[src/rtl/bram_port_arbiter_pkg.sv]
// Shared types and width helpers for the BRAM port arbiter.
package bram_arb_pkg;

  localparam int ID_W = 3;

  function automatic int clog2(input int v);
    int r;
    r = 0;
    while ((1 << r) < v) r++;
    return (r < 1) ? 1 : r;
  endfunction

  function automatic int addr_w(input int depth);
    return clog2(depth);
  endfunction

  function automatic int data_w(input int nb, input int cw);
    return nb * cw;
  endfunction

  typedef struct packed {
    logic            valid;
    logic [ID_W-1:0] id;
  } tag_t;

  typedef enum logic {
    ARB,
    LOCKED
  } arb_state_e;

endpackage

[src/rtl/bram_port_arbiter_if.sv]
// Requester-side command/response bundle for the BRAM port arbiter.
interface bram_arb_if #(
  parameter int NUM_REQ = 4,
  parameter int NB_COL  = 4,
  parameter int ADDR_W  = 9,
  parameter int DATA_W  = 32
);

  logic [NUM_REQ-1:0]        req_valid;
  logic [NUM_REQ-1:0]        req_ready;
  logic [NUM_REQ*NB_COL-1:0] req_we;
  logic [NUM_REQ*ADDR_W-1:0] req_addr;
  logic [NUM_REQ*DATA_W-1:0] req_wdata;
  logic [NUM_REQ-1:0]        req_lock;
  logic [NUM_REQ-1:0]        rsp_valid;
  logic [DATA_W-1:0]         rsp_data;

  modport master (
    output req_valid, req_we, req_addr,
    output req_wdata, req_lock,
    input  req_ready, rsp_valid, rsp_data
  );

  modport slave (
    input  req_valid, req_we, req_addr,
    input  req_wdata, req_lock,
    output req_ready, rsp_valid, rsp_data
  );

endinterface

[src/rtl/bram_port_arbiter_rr_arbiter.sv]
// Rotating-priority arbiter: one-hot grant starting the search at ptr_i.
module rr_arbiter
  import bram_arb_pkg::*;
#(
  parameter int N = 4
) (
  input  logic [N-1:0]    req_i,
  input  logic [ID_W-1:0] ptr_i,
  output logic [N-1:0]    gnt_o,
  output logic [ID_W-1:0] id_o,
  output logic            any_o
);

  logic [N-1:0]  rot;
  logic [ID_W:0] sum;

  always_comb begin
    rot   = N'({req_i, req_i} >> ptr_i);
    sum   = '0;
    id_o  = '0;
    any_o = 1'b0;
    for (int k = 0; k < N; k++) begin
      if (!any_o && rot[k]) begin
        any_o = 1'b1;
        sum   = {1'b0, ptr_i} + (ID_W+1)'(k);
        if (sum >= (ID_W+1)'(N))
          sum = sum - (ID_W+1)'(N);
        id_o  = sum[ID_W-1:0];
      end
    end
    gnt_o = any_o ? (N'(1) << id_o) : '0;
  end

endmodule

[src/rtl/bram_port_arbiter.sv]
// Round-robin sharing of one BRAM port with read-tag return routing.
// Optional grant locking is enabled by defining BRAM_ARB_LOCK_EN.
module bram_port_arbiter
  import bram_arb_pkg::*;
#(
  parameter  int NUM_REQ      = 4,
  parameter  int NB_COL       = 4,
  parameter  int COL_WIDTH    = 8,
  parameter  int RAM_DEPTH    = 512,
  parameter  int READ_LATENCY = 2,
  localparam int ADDR_W       = addr_w(RAM_DEPTH),
  localparam int DATA_W       = data_w(NB_COL, COL_WIDTH)
) (
  input  logic              clk,
  input  logic              rst,
  bram_arb_if.slave         req_if,
  output logic              bram_en,
  output logic [NB_COL-1:0] bram_we,
  output logic [ADDR_W-1:0] bram_addr,
  output logic [DATA_W-1:0] bram_din,
  output logic              bram_regce,
  output logic              bram_rst,
  input  logic [DATA_W-1:0] bram_dout
);

  logic [ID_W-1:0]    rr_ptr_q;
  logic [NUM_REQ-1:0] arb_gnt;
  logic [ID_W-1:0]    arb_id;
  logic               arb_any;

  logic               gnt_vld;
  logic [ID_W-1:0]    gnt_id;
  logic [NUM_REQ-1:0] gnt_oh;

  logic [NB_COL-1:0]  sel_we;
  logic [ADDR_W-1:0]  sel_addr;
  logic [DATA_W-1:0]  sel_din;
  logic [NUM_REQ-1:0] rsp_vld;

  tag_t tag_q [READ_LATENCY];
  tag_t tag_d;
  tag_t tag_last;

`ifdef BRAM_ARB_LOCK_EN
  arb_state_e      state_q;
  logic [ID_W-1:0] lk_id_q;
  logic            sel_lock;
`endif

  function automatic logic [ID_W-1:0] nxt(
    input logic [ID_W-1:0] id
  );
    return (int'(id) == NUM_REQ - 1) ? '0 : id + 1'b1;
  endfunction

  rr_arbiter #(
    .N (NUM_REQ)
  ) u_rr (
    .req_i (req_if.req_valid),
    .ptr_i (rr_ptr_q),
    .gnt_o (arb_gnt),
    .id_o  (arb_id),
    .any_o (arb_any)
  );

  always_comb begin
    gnt_vld = arb_any;
    gnt_id  = arb_id;
    gnt_oh  = arb_gnt;
`ifdef BRAM_ARB_LOCK_EN
    // While locked only the owner may be granted.
    if (state_q == LOCKED) begin
      gnt_vld = 1'b0;
      gnt_id  = lk_id_q;
      gnt_oh  = '0;
      for (int i = 0; i < NUM_REQ; i++) begin
        if (lk_id_q == ID_W'(i)) begin
          gnt_vld   = req_if.req_valid[i];
          gnt_oh[i] = req_if.req_valid[i];
        end
      end
    end
`endif
    if (rst) begin
      gnt_vld = 1'b0;
      gnt_oh  = '0;
    end
  end

  assign req_if.req_ready = gnt_oh;

  always_comb begin
    sel_we   = '0;
    sel_addr = '0;
    sel_din  = '0;
`ifdef BRAM_ARB_LOCK_EN
    sel_lock = 1'b0;
`endif
    for (int i = 0; i < NUM_REQ; i++) begin
      if (gnt_id == ID_W'(i)) begin
        sel_we   = req_if.req_we[i*NB_COL +: NB_COL];
        sel_addr = req_if.req_addr[i*ADDR_W +: ADDR_W];
        sel_din  = req_if.req_wdata[i*DATA_W +: DATA_W];
`ifdef BRAM_ARB_LOCK_EN
        sel_lock = req_if.req_lock[i];
`endif
      end
    end
  end

  assign bram_en   = gnt_vld;
  assign bram_we   = gnt_vld ? sel_we : '0;
  assign bram_addr = sel_addr;
  assign bram_din  = sel_din;
  assign bram_rst  = rst;

  always_comb begin
    tag_d       = '0;
    tag_d.valid = gnt_vld && (sel_we == '0);
    tag_d.id    = gnt_id;
  end

  always_ff @(posedge clk) begin
    if (rst) begin
      for (int i = 0; i < READ_LATENCY; i++)
        tag_q[i] <= '0;
    end else begin
      tag_q[0] <= tag_d;
      for (int i = 1; i < READ_LATENCY; i++)
        tag_q[i] <= tag_q[i-1];
    end
  end

  assign tag_last = tag_q[READ_LATENCY-1];

  always_comb begin
    rsp_vld = '0;
    for (int i = 0; i < NUM_REQ; i++)
      rsp_vld[i] = !rst && tag_last.valid &&
                   (tag_last.id == ID_W'(i));
  end

  assign req_if.rsp_valid = rsp_vld;
  assign req_if.rsp_data  = bram_dout;

  // The output register only needs to load when a read sits in stage 0.
  generate
    if (READ_LATENCY == 2) begin : g_regce
      assign bram_regce = tag_q[0].valid;
    end else begin : g_noreg
      assign bram_regce = 1'b1;
    end
  endgenerate

`ifdef BRAM_ARB_LOCK_EN
  always_ff @(posedge clk) begin
    if (rst) begin
      state_q  <= ARB;
      lk_id_q  <= '0;
      rr_ptr_q <= '0;
    end else begin
      unique case (state_q)
        ARB: begin
          if (gnt_vld) begin
            if (sel_lock) begin
              state_q <= LOCKED;
              lk_id_q <= gnt_id;
            end else begin
              rr_ptr_q <= nxt(gnt_id);
            end
          end
        end
        LOCKED: begin
          if (!gnt_vld || !sel_lock) begin
            state_q  <= ARB;
            rr_ptr_q <= nxt(lk_id_q);
          end
        end
        default: state_q <= ARB;
      endcase
    end
  end
`else
  logic unused_lock;
  assign unused_lock = ^req_if.req_lock;

  always_ff @(posedge clk) begin
    if (rst)
      rr_ptr_q <= '0;
    else if (gnt_vld)
      rr_ptr_q <= nxt(gnt_id);
  end
`endif

endmodule

[src/flat_wrapper.sv]
// flat-port wrapper written by rule: the top's interface ports become plain ports
module bram_port_arbiter_flat import bram_arb_pkg::*;
#(
  parameter  int NUM_REQ      = 4,
  parameter  int NB_COL       = 4,
  parameter  int COL_WIDTH    = 8,
  parameter  int RAM_DEPTH    = 512,
  parameter  int READ_LATENCY = 2,
  localparam int ADDR_W       = addr_w(RAM_DEPTH),
  localparam int DATA_W       = data_w(NB_COL, COL_WIDTH)
)
  (clk, rst, bram_en, bram_we, bram_addr, bram_din, bram_regce, bram_rst, bram_dout, req_if_req_valid, req_if_req_we, req_if_req_addr, req_if_req_wdata, req_if_req_lock, req_if_req_ready, req_if_rsp_valid, req_if_rsp_data);
  bram_arb_if #(.NUM_REQ(NUM_REQ), .NB_COL(NB_COL), .ADDR_W((9)), .DATA_W((32))) req_if_i ();
  input  logic clk;
  input  logic rst;
  output logic bram_en;
  output logic [NB_COL-1:0] bram_we;
  output logic [ADDR_W-1:0] bram_addr;
  output logic [DATA_W-1:0] bram_din;
  output logic bram_regce;
  output logic bram_rst;
  input  logic [DATA_W-1:0] bram_dout;
  input wire logic [$bits(req_if_i.req_valid)-1:0] req_if_req_valid;
  input wire logic [$bits(req_if_i.req_we)-1:0] req_if_req_we;
  input wire logic [$bits(req_if_i.req_addr)-1:0] req_if_req_addr;
  input wire logic [$bits(req_if_i.req_wdata)-1:0] req_if_req_wdata;
  input wire logic [$bits(req_if_i.req_lock)-1:0] req_if_req_lock;
  output wire logic [$bits(req_if_i.req_ready)-1:0] req_if_req_ready;
  output wire logic [$bits(req_if_i.rsp_valid)-1:0] req_if_rsp_valid;
  output wire logic [$bits(req_if_i.rsp_data)-1:0] req_if_rsp_data;
  assign req_if_i.req_valid = req_if_req_valid;
  assign req_if_i.req_we = req_if_req_we;
  assign req_if_i.req_addr = req_if_req_addr;
  assign req_if_i.req_wdata = req_if_req_wdata;
  assign req_if_i.req_lock = req_if_req_lock;
  assign req_if_req_ready = req_if_i.req_ready;
  assign req_if_rsp_valid = req_if_i.rsp_valid;
  assign req_if_rsp_data = req_if_i.rsp_data;
  bram_port_arbiter #(.NUM_REQ(NUM_REQ), .NB_COL(NB_COL), .COL_WIDTH(COL_WIDTH), .RAM_DEPTH(RAM_DEPTH), .READ_LATENCY(READ_LATENCY)) u_core (.clk(clk), .rst(rst), .req_if(req_if_i), .bram_en(bram_en), .bram_we(bram_we), .bram_addr(bram_addr), .bram_din(bram_din), .bram_regce(bram_regce), .bram_rst(bram_rst), .bram_dout(bram_dout));
endmodule
[config.mk]
export PLATFORM = asap7
export DESIGN_NAME = bram_port_arbiter_flat
export DESIGN_NICKNAME = d
export VERILOG_FILES = /design/src/rtl/bram_port_arbiter_pkg.sv /design/src/rtl/bram_port_arbiter_if.sv /design/src/rtl/bram_port_arbiter_rr_arbiter.sv /design/src/rtl/bram_port_arbiter.sv /design/src/flat_wrapper.sv
export SDC_FILE = /design/constraint.sdc
export NUM_CORES = 1
export LEC_CHECK = 0
export BUFFER_PORTS_ARGS = -buffer_cell BUFx2_ASAP7_75t_R
export CAP_MARGIN = 20
export CORE_MARGIN = 1.2
export CORE_UTILIZATION = 41
export CORNER = TC
export DETAILED_ROUTE_END_ITERATION = 16
export PLACE_DENSITY_LB_ADDON = 0.25
export SYNTH_ARGS = -nofsm -noshare
export SYNTH_HDL_FRONTEND = slang
export SYNTH_SLANG_ARGS = --single-unit
[constraint.sdc]
# times in ps, capacitances in fF
create_clock -name clk -period 600 [get_ports clk]
set_clock_uncertainty 15 [all_clocks]
set_input_delay 30 -clock clk [delete_from_list [all_inputs] [get_ports clk]]
set_output_delay 30 -clock clk [all_outputs]
set_load 1 [all_outputs]
# Word level (Yosys, flattened, before mapping)
# Memory sizes are Yosys's and may differ from the RTL's.
# Index checks and enable logic that the tools add are counted.
[totals] ff_bits=3 ramBits=8 in_bits=222 out_inout_bits=88 mem_count=1
[memory_table] name="u_core.tag_q" words=2 word_bits=4 read_ports=2 rd_ports_with_merged_regs=0 write_ports=2 line_no="bram_port_arbiter.sv:40" text="tag_t tag_q [READ_LATENCY];"
[classes] addsub=8 order_cmp=4 n_eq_ne=7 n_shift=2 mux=34 n_bitwise=2 n_reduce_logical=16
[ops] operator="two-way mux 32 bit" count=4
[ops] operator="two-way mux 4 bit" count=9
[ops] operator="two-way mux 9 bit" count=4
[ops] operator="two-way mux 3 bit" count=9
[ops] operator="equality test 3 x 2 -> 1 bit, second input constant" count=4
[ops] operator=">= comparator 4 x 3 -> 1 bit, second input constant" count=3
[ops] operator="subtractor 3 bit, second input constant" count=4
[ops] operator="logical AND 1 bit" count=9
[ops] operator="adder 3 x 2 -> 4 bit, second input constant" count=2
[ops] operator="two-way mux 1 bit" count=8
[ops] operator="right shift 8 x 3 -> 4 bit" count=1
[ops] operator="equality test 3 x 1 -> 1 bit, second input constant" count=2
[ops] operator="zero test 3 bit" count=2
[ops] operator="adder 3 x 1 -> 4 bit, second input constant" count=1
[ops] operator="zero test 1 bit" count=4
[ops] operator="zero test 4 bit" count=1
[ops] operator="<< shifter 1 x 3 -> 4 bit, first input constant" count=1
[ops] operator="adder 3 x 1 -> 3 bit, second input constant" count=1
[ops] operator="equality test 3 bit, second input constant" count=1
[ops] operator=">= comparator 3 bit, second input constant" count=1
[ops] operator="OR 1 bit" count=2

# Longest topological paths before layout
# Gate-level depths: netlist of the first run.
[logic_depth] depth_word=19 depth_mapped=9 mapped_depth_nobuf=6

# Modules after synthesis
# A second synthesis of the first run with hierarchy kept.
[hier_totals] cells_unflattened=275 hier_area_um2=30.560
[by_module_without_submodules] mod="bram_port_arbiter" n_inst=1 cells_per_inst=219 area_each_um2=24.888 seq_area_each_um2=3.208
[by_module_without_submodules] mod="rr_arbiter" n_inst=1 cells_per_inst=56 area_each_um2=5.672 seq_area_each_um2=0.000

# Worst setup path after synthesis of the first run
# No wires, ideal clock.
[synth_path] path_kind="register to output" from="register u_core.rr_ptr_q[0]" to="output port bram_din[22]" arrival_time_ps=270.1 required_time_ps=555.0 setup_slack_ps=284.9 stages_incl_launch_ff=10 cell_sequence="DFFHQNx1 -> NAND2x1 -> OA211x2 -> BUFx6f -> OA21x2 -> BUFx6f -> BUFx3 -> AND2x2 -> OR3x1 -> OA21x2"
[synth_via] elab_chain_len=16 word_cells_on_any_way=37
[synth_rtl] element="start: declaration" line_no="bram_port_arbiter.sv:26" text="logic [ID_W-1:0] rr_ptr_q;"
[synth_rtl] element="start signal: assignment" line_no="bram_port_arbiter.sv:191" text="rr_ptr_q <= nxt(gnt_id);"
[synth_rtl] element="parallel branches: the longest is 10 deep, another holds adder 3 x 1 -> 4 bit"
[synth_rtl] element="two-way mux 3 bit *" line_no="bram_port_arbiter_rr_arbiter.sv:23" text="if (!any_o && rot[k]) begin"
[synth_rtl] element="zero test 3 bit" line_no="bram_port_arbiter.sv:100" text="if (gnt_id == ID_W'(i)) begin"
[synth_rtl] element="two-way mux 32 bit (3 in series)" line_no="bram_port_arbiter.sv:100"
[synth_rtl] element="two-way mux 32 bit *" line_no="bram_port_arbiter.sv:100"
[synth_rtl] element="end: declaration" line_no="flat_wrapper.sv:19" text="output logic [DATA_W-1:0] bram_din;"
# Every way passes the cells marked *.

# Worst setup path after layout of the first run
[layout_path] from="register u_core.rr_ptr_q[0]" to="output port bram_addr[0]"
[layout_via] elab_chain_len=16 word_cells_on_any_way=37
[layout_rtl] element="parallel branches: the longest is 10 deep, another holds adder 3 x 1 -> 4 bit"
[layout_rtl] element="two-way mux 3 bit *" line_no="bram_port_arbiter_rr_arbiter.sv:23"
[layout_rtl] element="zero test 3 bit" line_no="bram_port_arbiter.sv:100"
[layout_rtl] element="two-way mux 9 bit (3 in series)" line_no="bram_port_arbiter.sv:100"
[layout_rtl] element="two-way mux 9 bit *" line_no="bram_port_arbiter.sv:100"
[layout_rtl] element="end: declaration" line_no="flat_wrapper.sv:18" text="output logic [ADDR_W-1:0] bram_addr;"
# Marks and branches as above.

==> impl_results.md, run 1 <==
* Result of the run: finished, final reports clean
* Overall power consumption at 0.269 mW
* Required time reported for the critical path endpoint at 555 ps
* Maximum vdd drop at 1.34 mV
* Diodes inserted at 0
* Total overflow reported by the global router at 0
* Inserted Clock Buffers at 3
* HPWL Detailed at 1060 um
* M2 layer wirelength in the final routing at 356 um
* Worst min-delay path category: in -> reg
* TritonCTS Sinks at 8
* Number of distinct library cell variants in the gate-level netlist after synthesis at 26
* Global-route wire length before repair at between 1500 and 2000 um
* Maximum number of pins on one net before global-route repair at 51
* Max Cap Viol at 0
* Share of post-route cells with drive strength above 1 at 76.7%
* Routing layer with the top usage in global route: M2
* Yosys warns at 1
* Worst hold path startpoint: rst
* Iteration-0 DRC count of the detailed router at 98
* M2 track utilization from global routing at about a fifth
* Cell Count, Final, Fillers Out at approximately 640
* Critical R2R Launch: u_core.rr_ptr_q[0]
* Total of buffers placed on input and output ports at 241
* Die extent in y at 11.8 um
* Count of unresolved DRC violations after routing at 0
* Worst-path maximum fanout at 50
* Peak Freq at 2.14 GHz
* Critical path launch point type: register
* Number of cells produced by synthesis at ~380
* Count of endpoints failing setup in the final report at 0
* Pin slew with the least headroom to its limit at ~230 ps
* Critical path endpoint category: output port
* Routed length on M3 at roughly 490 um
* Clock input transition at the sequential cells of the worst setup and hold paths at 15 ps
* Clock tree root buffer cell: BUFx2
* Hold path depth at 2
* Synthesized netlist net count at 606
* Cell type with the highest occurrence count on the critical path: OA21x2
* Starting utilization of the core area at 42.6%
* Total routing resource utilization after global routing at 10.3%
* First drt pass iteration count at 2
* Detail-routed via count per cell at 6.34
* Crit path arrival time at approximately 420 ps
* Total I/O pin count at 310
* Number of hold buffers added after CTS at 0
* Final TNS setup at 0 ps
* Delay of the slowest cell on the worst path at 78 ps
* Max-slew headroom at between 20% and 30%
* Die area at 140 um^2
* Reg-to-reg critical path endpoint: u_core.tag_q[0][3]
* Mapped Avg Cell Area at 0.0950 um^2
* Critical Setup Path Class: reg -> out
* Period Utilization, post-route at 78.0%
* Flip-flop and latch count after synthesis at 8
* Setup repair after global routing missed its margin: no
* Leakage at roughly 45 nW
* Routed wire length on M4 at 229 um
* Row Count at 34
* # placed instances at 632
* Mapped cell area at 36.5 um^2
* Min cycle time layout at 468 ps
* Vias in the first global route at 4194
* Total of cells resized after clock tree synthesis at 0
* Core Box Area at 85.8 um^2
* Total wirelength of the detailed-routed design at between 1000 and 1500 um
* Endpoint with the worst hold slack: u_core.rr_ptr_q[1]
* Per-cell routed wire length at 1.99 um
* Final RePlAce weighted congestion at 0.569
* Total power divided by cell area at 5210 nW/um^2
* Via count at 4029
* Residual antenna-violating net count after detailed routing at 0
* Longest Clk Path Bufs at 2
* Floorplan die width at 11.8 um
* Pins Over Slew Limit at 0
* Number of cells on the worst reg-to-reg path at 6
* GR M3 Demand/Resource at between 10% and 20%
* CTS H-Tree Depth at 1
* Postcts setup bufs at 0
* Clock tree from TritonCTS: built
* Chain of cells forming the critical path: NAND2x1 -> OA211x2 -> OA21x2 -> BUFx6f -> AND2x2 -> OR3x1 -> OA21x2 -> BUFx2
* Crit path max-delay cell type: OA21x2
* Count of filler cells inserted in the layout at 534
* Setup slack on the worst flop-to-flop path at approximately 250 ps
* GR M4 Demand/Resource at 6.34%
* Number of nets in the final layout at 791
* Layout Area Growth over Synthesis at 41.5%
* Number of failing hold endpoints at the final stage at 0
* Share of the yosys chip area belonging to registers at 6.39%
* Clock latency on the worst-skew pair at between 30 and 40 ps
[power by group]
group	internal [mW]	total, mW	switching (mW)
logic	0.141	0.238	0.0968
clock network	0.00510	0.0103	0.00518
registers	0.0191	0.0210	0.00186
total	0.165	0.269	0.104
[critical path: cells and delay by family, from the launching register on]
| kind | cells | cell delay, ps |
|---|---|---|
| AO/OA/AOI/OAI | 3 | 146 |
| AND/OR/NAND/NOR | 3 | 78 |
| buffers and inverters | 2 | 76 |
| flip-flops | 1 | 68 |
[worst max-delay path by stage]
stage                                  start            to  slack, ps  depth (start not counted)
after floorplan           u_core.rr_ptr_q[0]  bram_din[22]        285                          9
after global placement    u_core.rr_ptr_q[0]  bram_addr[0]        179                          8
after detailed placement  u_core.rr_ptr_q[0]  bram_din[13]        178                          8
after CTS                 u_core.rr_ptr_q[0]  bram_din[13]        133                          8
after global routing      u_core.rr_ptr_q[0]  bram_addr[0]        109                          7
final                     u_core.rr_ptr_q[0]  bram_addr[0]        132                          8
[through the flow]
step / hold slack, ps / utilization (%) / area, um^2 / setup slack, ps
after global placement: 34.3 / 59.9 / 51.4 / 179
after global routing: 6.42 / 60.2 / 51.6 / 109
after detailed placement: 35.0 / 59.9 / 51.4 / 178
final: 6.84 / 60.2 / 51.6 / 132
after CTS: 6.82 / 60.2 / 51.6 / 133
after floorplan: 33.9 / - / 36.5 / 285
[cell families after synthesis]
group,Yosys count,share of synthesized area (%)
XOR/XNOR,1,0.439
AO/OA/AOI/OAI,109,32.0
flip-flops,8,6.39
AND/OR/NAND/NOR,191,46.1
buffers and inverters,75,15.0
[layer usage]
layer / vias to the layer above / part of all wire (%)
M7: - / 0
M3: 339 / 39
M4: 172 / 18
M1: 1629 / -
M6: 0 / 0
M5: 6 / 15
M2: 1883 / 28
[placed cells by master (no fill, tap or decap), types with 2 or more instances in the layout]
cell      Yosys  routed
BUFx2        56     244
OA211x2       8       8
AO21x1       45      45
AND2x2      127     127
NAND2x1       3       3
OA21x2       43      43
NOR2x1        5       5
AO211x2       6       6
BUFx3         6       3
OAI21x1       2       2
AND3x1       10      10
OR3x1        41      41
INVx1        10      10
DFFHQNx1      8       8
[cell usage after synthesis]
master | count | area, um^2
AOI211x1 | 1 | 0.175
OR2x2 | 1 | 0.0875
AOI21x1 | 1 | 0.117
NAND2x1 | 3 | 0.262
AO211x2 | 6 | 1.40
OA21x2 | 43 | 4.39
BUFx3 | 6 | 0.525
OR3x1 | 41 | 3.59
OR4x1 | 1 | 0.102
AOI22x1 | 1 | 0.146
DFFHQNx1 | 8 | 2.33
NOR2x1 | 5 | 0.437
OAI22x1 | 1 | 0.146
OA211x2 | 8 | 0.933
AND4x2 | 1 | 0.117
OAI21x1 | 2 | 0.233
XNOR2x2 | 1 | 0.160
AO21x1 | 45 | 3.94
NOR3x1 | 1 | 0.160
AND2x2 | 127 | 11.1
AND4x1 | 1 | 0.102
BUFx2 | 56 | 4.08
INVx1 | 10 | 0.437
AND3x1 | 10 | 0.875
AOI221x1 | 1 | 0.204
BUFx6f | 3 | 0.437
[sequential cells by signal (all words and copies together) (netlist names)]
name             cells
u_core.rr_ptr_q      2
u_core.tag_q         6
[final cells by class]
| cell class | count | area [um^2] | share of cell area [%] |
|---|---|---|---|
| clock buffers | 3 | 0.219 | 0.424 |
| inverters | 10 | 0.437 | 0.847 |
| multi-input cells | 301 | 28.7 | 55.5 |
| flip-flops and latches | 8 | 2.33 | 4.52 |
| well taps | 68 | 1.98 | 3.84 |
| repair buffers | 245 | 18.0 | 34.8 |
Power figures use the tool's default switching activity.
==> run 2, diff against run 1 <==
--- a/config.mk
+++ b/config.mk
@@ -8,7 +8,7 @@
 export BUFFER_PORTS_ARGS = -buffer_cell BUFx2_ASAP7_75t_R
 export CAP_MARGIN = 20
 export CORE_MARGIN = 1.2
-export CORE_UTILIZATION = 41
+export CORE_UTILIZATION = 34
 export CORNER = TC
 export DETAILED_ROUTE_END_ITERATION = 16
 export PLACE_DENSITY_LB_ADDON = 0.25
==> constraint.sdc (replaced) <==
# times in ps, capacitances in fF
create_clock -name clk -period 378 [get_ports clk]
set_clock_uncertainty 15 [all_clocks]
set_input_delay 18.9 -clock clk [delete_from_list [all_inputs] [get_ports clk]]
set_output_delay 18.9 -clock clk [all_outputs]
set_load 1 [all_outputs]
==> run 2 against run 1 <==
Against the previous run: the flow now finishes with violations (setup timing); critical path depth stayed put; total power is 65% higher; via count is 3.3% higher; hold slack better by 4.5 ps; clock-buffer cell count did not move.
==> impl_results.md, run 2 (same netlist as run 1, synthesis figures left out) <==
* Result of the run: complete, but fails checks
* Violations in the final reports: setup timing
* Cell Count, Final, Fillers Out at 652
* M2 layer wirelength in the final routing at between 400 and 500 um
* Share of post-route cells with drive strength above 1 at 77.2%
* Total power divided by cell area at 8290 nW/um^2
* Number of nets in the final layout at 802
* Count of unresolved DRC violations after routing at 0
* Via count at 4160
* Crit path arrival time at 345 ps
* Core Box Area at 103 um^2
* Setup slack of the critical path after layout at -0.998 ps
* Setup slack on the worst flop-to-flop path at 86 ps
* # placed instances at 642
* Number of failing hold endpoints at the final stage at 0
* Row Count at 37
* Clock tree root buffer cell: BUFx2
* Longest Clk Path Bufs at 2
* Pins Over Slew Limit at 0
* Pin slew with the least headroom to its limit at approximately 79 ps
* Clock input transition at the sequential cells of the worst setup and hold paths at 16 ps
* Clock tree from TritonCTS: built
* Routed wire length on M4 at 187 um
* Starting utilization of the core area at between 30% and 40%
* Worst-path maximum fanout at 53
* Die extent in y at approximately 13 um
* Vias in the first global route at approximately 4100
* Critical Setup Path Class: reg -> out
* Final RePlAce weighted congestion at 0.562
* Endpoint with the worst hold slack: u_core.rr_ptr_q[1]
* Inserted Clock Buffers at 3
* Max Cap Viol at 0
* Total wirelength of the detailed-routed design at 1290 um
* Routed length on M3 at 519 um
* Residual antenna-violating net count after detailed routing at 0
* Register Area at 2.33 um^2
* First drt pass iteration count at 2
* TritonCTS Sinks at 8
* CTS H-Tree Depth at 1
* Max FFs per register at 6
* Register with the highest flop count: u_core.tag_q
* Total of buffers placed on input and output ports at 241
* Global-route wire length before repair at just under 2000 um
* Total overflow reported by the global router at 0
* Leakage at 47.2 nW
* Most used cells in the layout excluding fill and tap cells: BUFx2, AND2x2, AO21x1
* Peak Freq at 2.64 GHz
* Required time reported for the critical path endpoint at approximately 340 ps
* Per-cell routed wire length at 1.97 um
* Layout Area Growth over Synthesis at 46.4%
* Total routing resource utilization after global routing at 9.05%
* Detail-routed via count per cell at about 6.4
* Maximum vdd drop at 3.20 mV
* Most common library cell in the layout ignoring fill and taps: BUFx2
* Reg-to-reg critical path endpoint: u_core.tag_q[0][3]
* Critical path endpoint category: output port
* Min cycle time layout at around 380 ps
* Floorplan die width at 12.8 um
* Die area at 163 um^2
* Count of endpoints failing setup in the final report at 2
* Worst hold path startpoint: rst
* Hold path depth at 3
* Multi-input combinational cell area at 28.8 um^2
* Max-slew headroom at 75.3%
* Number of cells on the worst reg-to-reg path at 8
* Worst min-delay path category: in -> reg
* Critical R2R Launch: u_core.rr_ptr_q[0]
* Total I/O pin count at 310
* Registers with the most flip-flops: u_core.tag_q x6, u_core.rr_ptr_q x2
* Diodes inserted at 0
* Maximum number of pins on one net before global-route repair at between 50 and 60
* Uppermost routed layer: M6
* Critical path launch point type: register
* Count of filler cells inserted in the layout at just over 600
* Clock latency on the worst-skew pair at 37 ps
* HPWL Detailed at around 1100 um
* Setup repair after global routing missed its margin: no
* Period Utilization, post-route at 100%
* Final TNS setup at -1.77 ps
* Iteration-0 DRC count of the detailed router at 53
run 2: changes by cell type in the layout (fill, tap and decap cells not counted):
cell | before | now
BUFx3 | 3 | 8
BUFx6f | 1 | 2
AND2x4 | 0 | 2
BUFx2 | 244 | 245
BUFx16f | 0 | 1
AND2x2 | 127 | 125
BUFx10 | 0 | 2
BUFx4f | 0 | 1
run 2: layer usage:
| metal | vias to the layer above | track usage (%) |
|---|---|---|
| M1 | 1651 | - |
| M2 | 1969 | 18.6 |
| M3 | 347 | 15.8 |
| M4 | 181 | 4.04 |
| M5 | 12 | 6.40 |
| M6 | 0 | 0.153 |
| M7 | - | 0 |
run 2: repair_timing:
item | in CTS | in global routing
pin swaps | 0 | 3
setup buffers | 0 | 6
hold buffers | 1 | 0
endpoints found under the hold margin | 5 | 0
resized for setup | 5 | 7
gates cloned | 0 | 0
endpoints found under the setup margin | 35 | 41
run 2: cell type report:
| type | instances | area share (%) |
|---|---|---|
| Multi-Input combinational cell | 301 | 53.9 |
| Timing Repair Buffer | 256 | 36.5 |
| Sequential cell | 8 | 4.37 |
| Tap cell | 74 | 4.04 |
| Inverter | 10 | 0.819 |
| Clock buffer | 3 | 0.409 |
run 2: metrics by stage:
step / worst slack [ps] / area (um^2) / utilization, % / hold slack, ps / power (mW)
floorplan: 68.8 / 36.5 / - / 30.8 / 0.327
global placement: 34.2 / 52.1 / 50.5 / 22.8 / 0.415
detailed placement: 31.7 / 52.1 / 50.5 / 22.8 / 0.417
CTS: -2.75 / 52.5 / 51.0 / 10.4 / 0.437
global route: 3.63 / 53.4 / 51.8 / 11.6 / 0.464
finish: -0.998 / 53.4 / 51.8 / 11.3 / 0.443
run 2: how the worst max path moves through the flow:
stage	from	end	slack, ps
finish	u_core.rr_ptr_q[0]	bram_addr[5]	-1
floorplan	u_core.rr_ptr_q[0]	u_core.tag_q[0][3]	69
global route	u_core.rr_ptr_q[0]	bram_addr[5]	4
CTS	u_core.rr_ptr_q[0]	bram_addr[5]	-3
global placement	u_core.rr_ptr_q[0]	bram_din[14]	34
detailed placement	u_core.rr_ptr_q[0]	bram_addr[5]	32
run 2: worst max-delay path, cell delays in order (launching register included):
cell      delay (ps)
DFFHQNx1          60
NAND2x1           14
OA211x2           43
OA21x2            33
BUFx16f           27
AND2x4            35
OR3x1             35
OA21x2            22
BUFx2             20
run 2: power breakdown:
group	leakage (nW)	total (mW)	internal [mW]	switching, mW
registers	1.79	0.0329	0.0303	0.00259
clock network	0.205	0.0162	0.00810	0.00814
logic	45.3	0.394	0.236	0.158
total	47.2	0.443	0.274	0.169
==> run 3, diff against run 2 <==
--- a/config.mk
+++ b/config.mk
@@ -8,10 +8,12 @@
 export BUFFER_PORTS_ARGS = -buffer_cell BUFx2_ASAP7_75t_R
 export CAP_MARGIN = 20
 export CORE_MARGIN = 1.2
-export CORE_UTILIZATION = 34
+export CORE_UTILIZATION = 31
 export CORNER = TC
 export DETAILED_ROUTE_END_ITERATION = 16
 export PLACE_DENSITY_LB_ADDON = 0.25
 export SYNTH_ARGS = -nofsm -noshare
 export SYNTH_HDL_FRONTEND = slang
+export SYNTH_HIERARCHICAL = 1
+export SYNTH_MINIMUM_KEEP_SIZE = 0
 export SYNTH_SLANG_ARGS = --single-unit
==> run 3 against run 2 <==
Against the previous run: the run still ends with setup timing unresolved; critical path depth grew 5; register-to-register slack got worse by 120 ps; die area down 6.7%.
==> impl_results.md, run 3 <==
* Ys async rst share at 0%
* Number of failing hold endpoints at the final stage at 0
* Setup repair after global routing missed its margin: yes
* Number of nets in the final layout at 730
* Floorplan die width at 12.3 um
* Iteration-0 DRC count of the detailed router at about 120
* Maximum number of pins on one net before global-route repair at 27
* Register with the highest flop count: u_core/tag_q
* Max FFs per register at 8
* Max Cap Viol at 0
* Flip-flop and latch count after synthesis at 11
* Most common library cell in the layout ignoring fill and taps: BUFx2
* Critical path launch point type: register
* Crit. Startpoint: u_core/rr_ptr_q[0]
* Most used cells in the layout excluding fill and tap cells: BUFx2, BUFx3, AO32x1
* Total I/O pin count at 310
* Layout Area Growth over Synthesis at 68.3%
* Detail-routed via count per cell at 7.06
* Clock latency on the worst-skew pair at 40 ps
* Mapped Avg Cell Area at 0.111 um^2
* Final RePlAce weighted congestion at ~0.57
* Pins Over Slew Limit at 0
* Result of the run: complete, but fails checks
* Worst min-delay path category: in -> reg
* Max-slew headroom at 74.7%
* Main area contributors after synthesis: AO221x1, AO32x1, BUFx2, DFFHQNx1, AND2x2
* Count of filler cells inserted in the layout at 555
* Flip-flop cell with the highest count after synthesis: DFFHQNx1
* Critical R2R Launch: u_core/rr_ptr_q[0]
* First drt pass iteration count at 3
* Core Box Area at about 96 um^2
* Setup slack of the critical path after layout at -83.7 ps
* Clock input transition at the sequential cells of the worst setup and hold paths at 22 ps
* Peak Freq at approximately 2.2 GHz
* Total overflow reported by the global router at 0
* Share of post-route cells with drive strength above 1 at 68.2%
* CTS H-Tree Depth at 1
* Via count at 4088
* Global-route wire length before repair at around 2000 um
* Required time reported for the critical path endpoint at 344 ps
* Final cell utilization of the core at 53.6%
* Starting utilization of the core area at 31.8%
* Most frequent cells after synthesis: BUFx2, AO32x1, AO221x1
* Most frequently used cell type in the post-synthesis netlist: BUFx2
* Worst hold path startpoint: req_if_req_we[7]
* Per-cell routed wire length at 2.44 um
* Total power divided by cell area at 15300 nW/um^2
* Area after detailed placement at 49.7 um^2
* Count of unresolved DRC violations after routing at 0
* Critical path endpoint category: output port
* Clock tree from TritonCTS: built
* Biggest area consumer among synthesized cells: AO221x1
* Yosys warns at 34
* Leakage at 48.0 nW
* Number of cells produced by synthesis at 275
* Vias in the first global route at 4033
* HPWL Detailed at 1220 um
* Share of the yosys chip area belonging to registers at between 10% and 20%
* Residual antenna-violating net count after detailed routing at 0
* Die area at 152 um^2
* Worst-path maximum fanout at 7
* Min cycle time layout at 462 ps
* Critical Setup Path Class: reg -> out
* Longest Clk Path Bufs at 2
* Clock tree root buffer cell: BUFx2
* Inserted Clock Buffers at 3
* Synthesized netlist net count at 497
* Violations in the final reports: setup timing
* Yosys top cell area share at 19.6%
* Die extent in y at 12.3 um
* Final design instance area without fill at a little over 50 um^2
* Maximum vdd drop at 4.67 mV
* Number of distinct library cell variants in the gate-level netlist after synthesis at 36
* Count of endpoints failing setup in the final report at 47
* Diodes inserted at 0
* Total of buffers placed on input and output ports at 241
* Pin slew with the least headroom to its limit at about 80 ps
* Total wirelength of the detailed-routed design at 1410 um
* Total routing resource utilization after global routing at 10.4%
* TritonCTS Sinks at 11
* Period Utilization, post-route at 122%
* Crit path arrival time at roughly 430 ps
* Registers with the most flip-flops: u_core/tag_q x8, u_core/rr_ptr_q x3
* Mapped cell area at about 30 um^2
* Row Count at 36
run 3: changes by cell type after synthesis, sizes merged, moves of 6 or more:
cell	change
AO221	+41
AND2	-109
AO21	-35
AO211	-6
OA21	-36
OR3	-40
INV	+11
AO22	+6
AO32	+45
NAND2	+6
run 3: area by class of cell:
| class | count | area (um^2) | area share, % |
|---|---|---|---|
| well taps | 72 | 2.10 | 4.08 |
| inverters | 21 | 1.04 | 2.01 |
| clock buffers | 4 | 0.292 | 0.567 |
| tie cells | 1 | 0.0437 | 0.0850 |
| multi-input cells | 180 | 21.7 | 42.1 |
| flip-flops and latches | 11 | 3.21 | 6.24 |
| repair buffers | 290 | 23.1 | 44.9 |
run 3: logic make-up after synthesis:
logic type / Yosys count / synth area share (%)
DFF: 11 / 10.5
and+or+nand+nor: 53 / 16.7
other: 1 / 0.143
buffers and inverters: 84 / 20.0
AOI/OAI and AO/OA: 125 / 52.1
xor gates and xnor gates: 1 / 0.525
run 3: power breakdown:
group          switching, mW  internal [mW]
Sequential           0.00505         0.0517
Clock                 0.0114         0.0107
Combinational          0.305          0.405
Total                  0.322          0.467
run 3: layer usage:
metal / track usage (%) / routed length [um] / part of all wire [%] / up-vias
M7: 0 / 0 / 0 / -
M6: 0.124 / 0 / 0 / 0
M5: 5.05 / 158 / 11 / 4
M4: 9.67 / 292 / 21 / 171
M3: 17.4 / 526 / 37 / 418
M2: 19.6 / 434 / 31 / 1958
M1: - / - / - / 1537
run 3: worst max-delay path: stages, from the launching register on:
cell and delay (ps):
DFFHQNx1 55, INVx2 20, INVx2 15, OA211x2 40, AO21x2 30, AND3x2 20
OR3x1 34, OAI21x1 19, INVx3 14, AND3x4 30, BUFx3 23, AO32x1 30
AO221x1 32, BUFx2 21
run 3: through the flow:
step / total power, mW / setup slack (ps) / hold slack [ps] / setup TNS [ps] / instances
global route: 0.824 / -98.7 / 2.26 / -4316 / 579
finish: 0.789 / -83.7 / 2.58 / -3588 / 579
floorplan: 0.497 / -37.4 / 26.8 / -1097 / 275
CTS: 0.766 / -81.4 / 1.97 / -3583 / 578
detailed placement: 0.728 / -46.4 / 22.8 / -1852 / 570
global placement: 0.726 / -39.3 / 22.8 / -1621 / 570
run 3: what timing repair did:
item	CTS	global route
cloned	0	1
pin swaps	6	5
setup endpoints to repair	49	52
gates resized for setup	10	23
hold buffers	1	0
endpoints found under the hold margin	5	0
setup buffers	3	1
run 3: path summary, 6_finish.rpt:
| path | endpoint | depth (start not counted) | slack (ps) |
|---|---|---|---|
| setup reg to reg | u_core/tag_q[0][3] | 14 | -38 |
| hold reg to reg | u_core/tag_q[0][5] | 1 | 34 |
| hold / removal | u_core/tag_q[0][3] | 3 | 3 |
| setup / recovery | bram_din[1] | 13 | -84 |
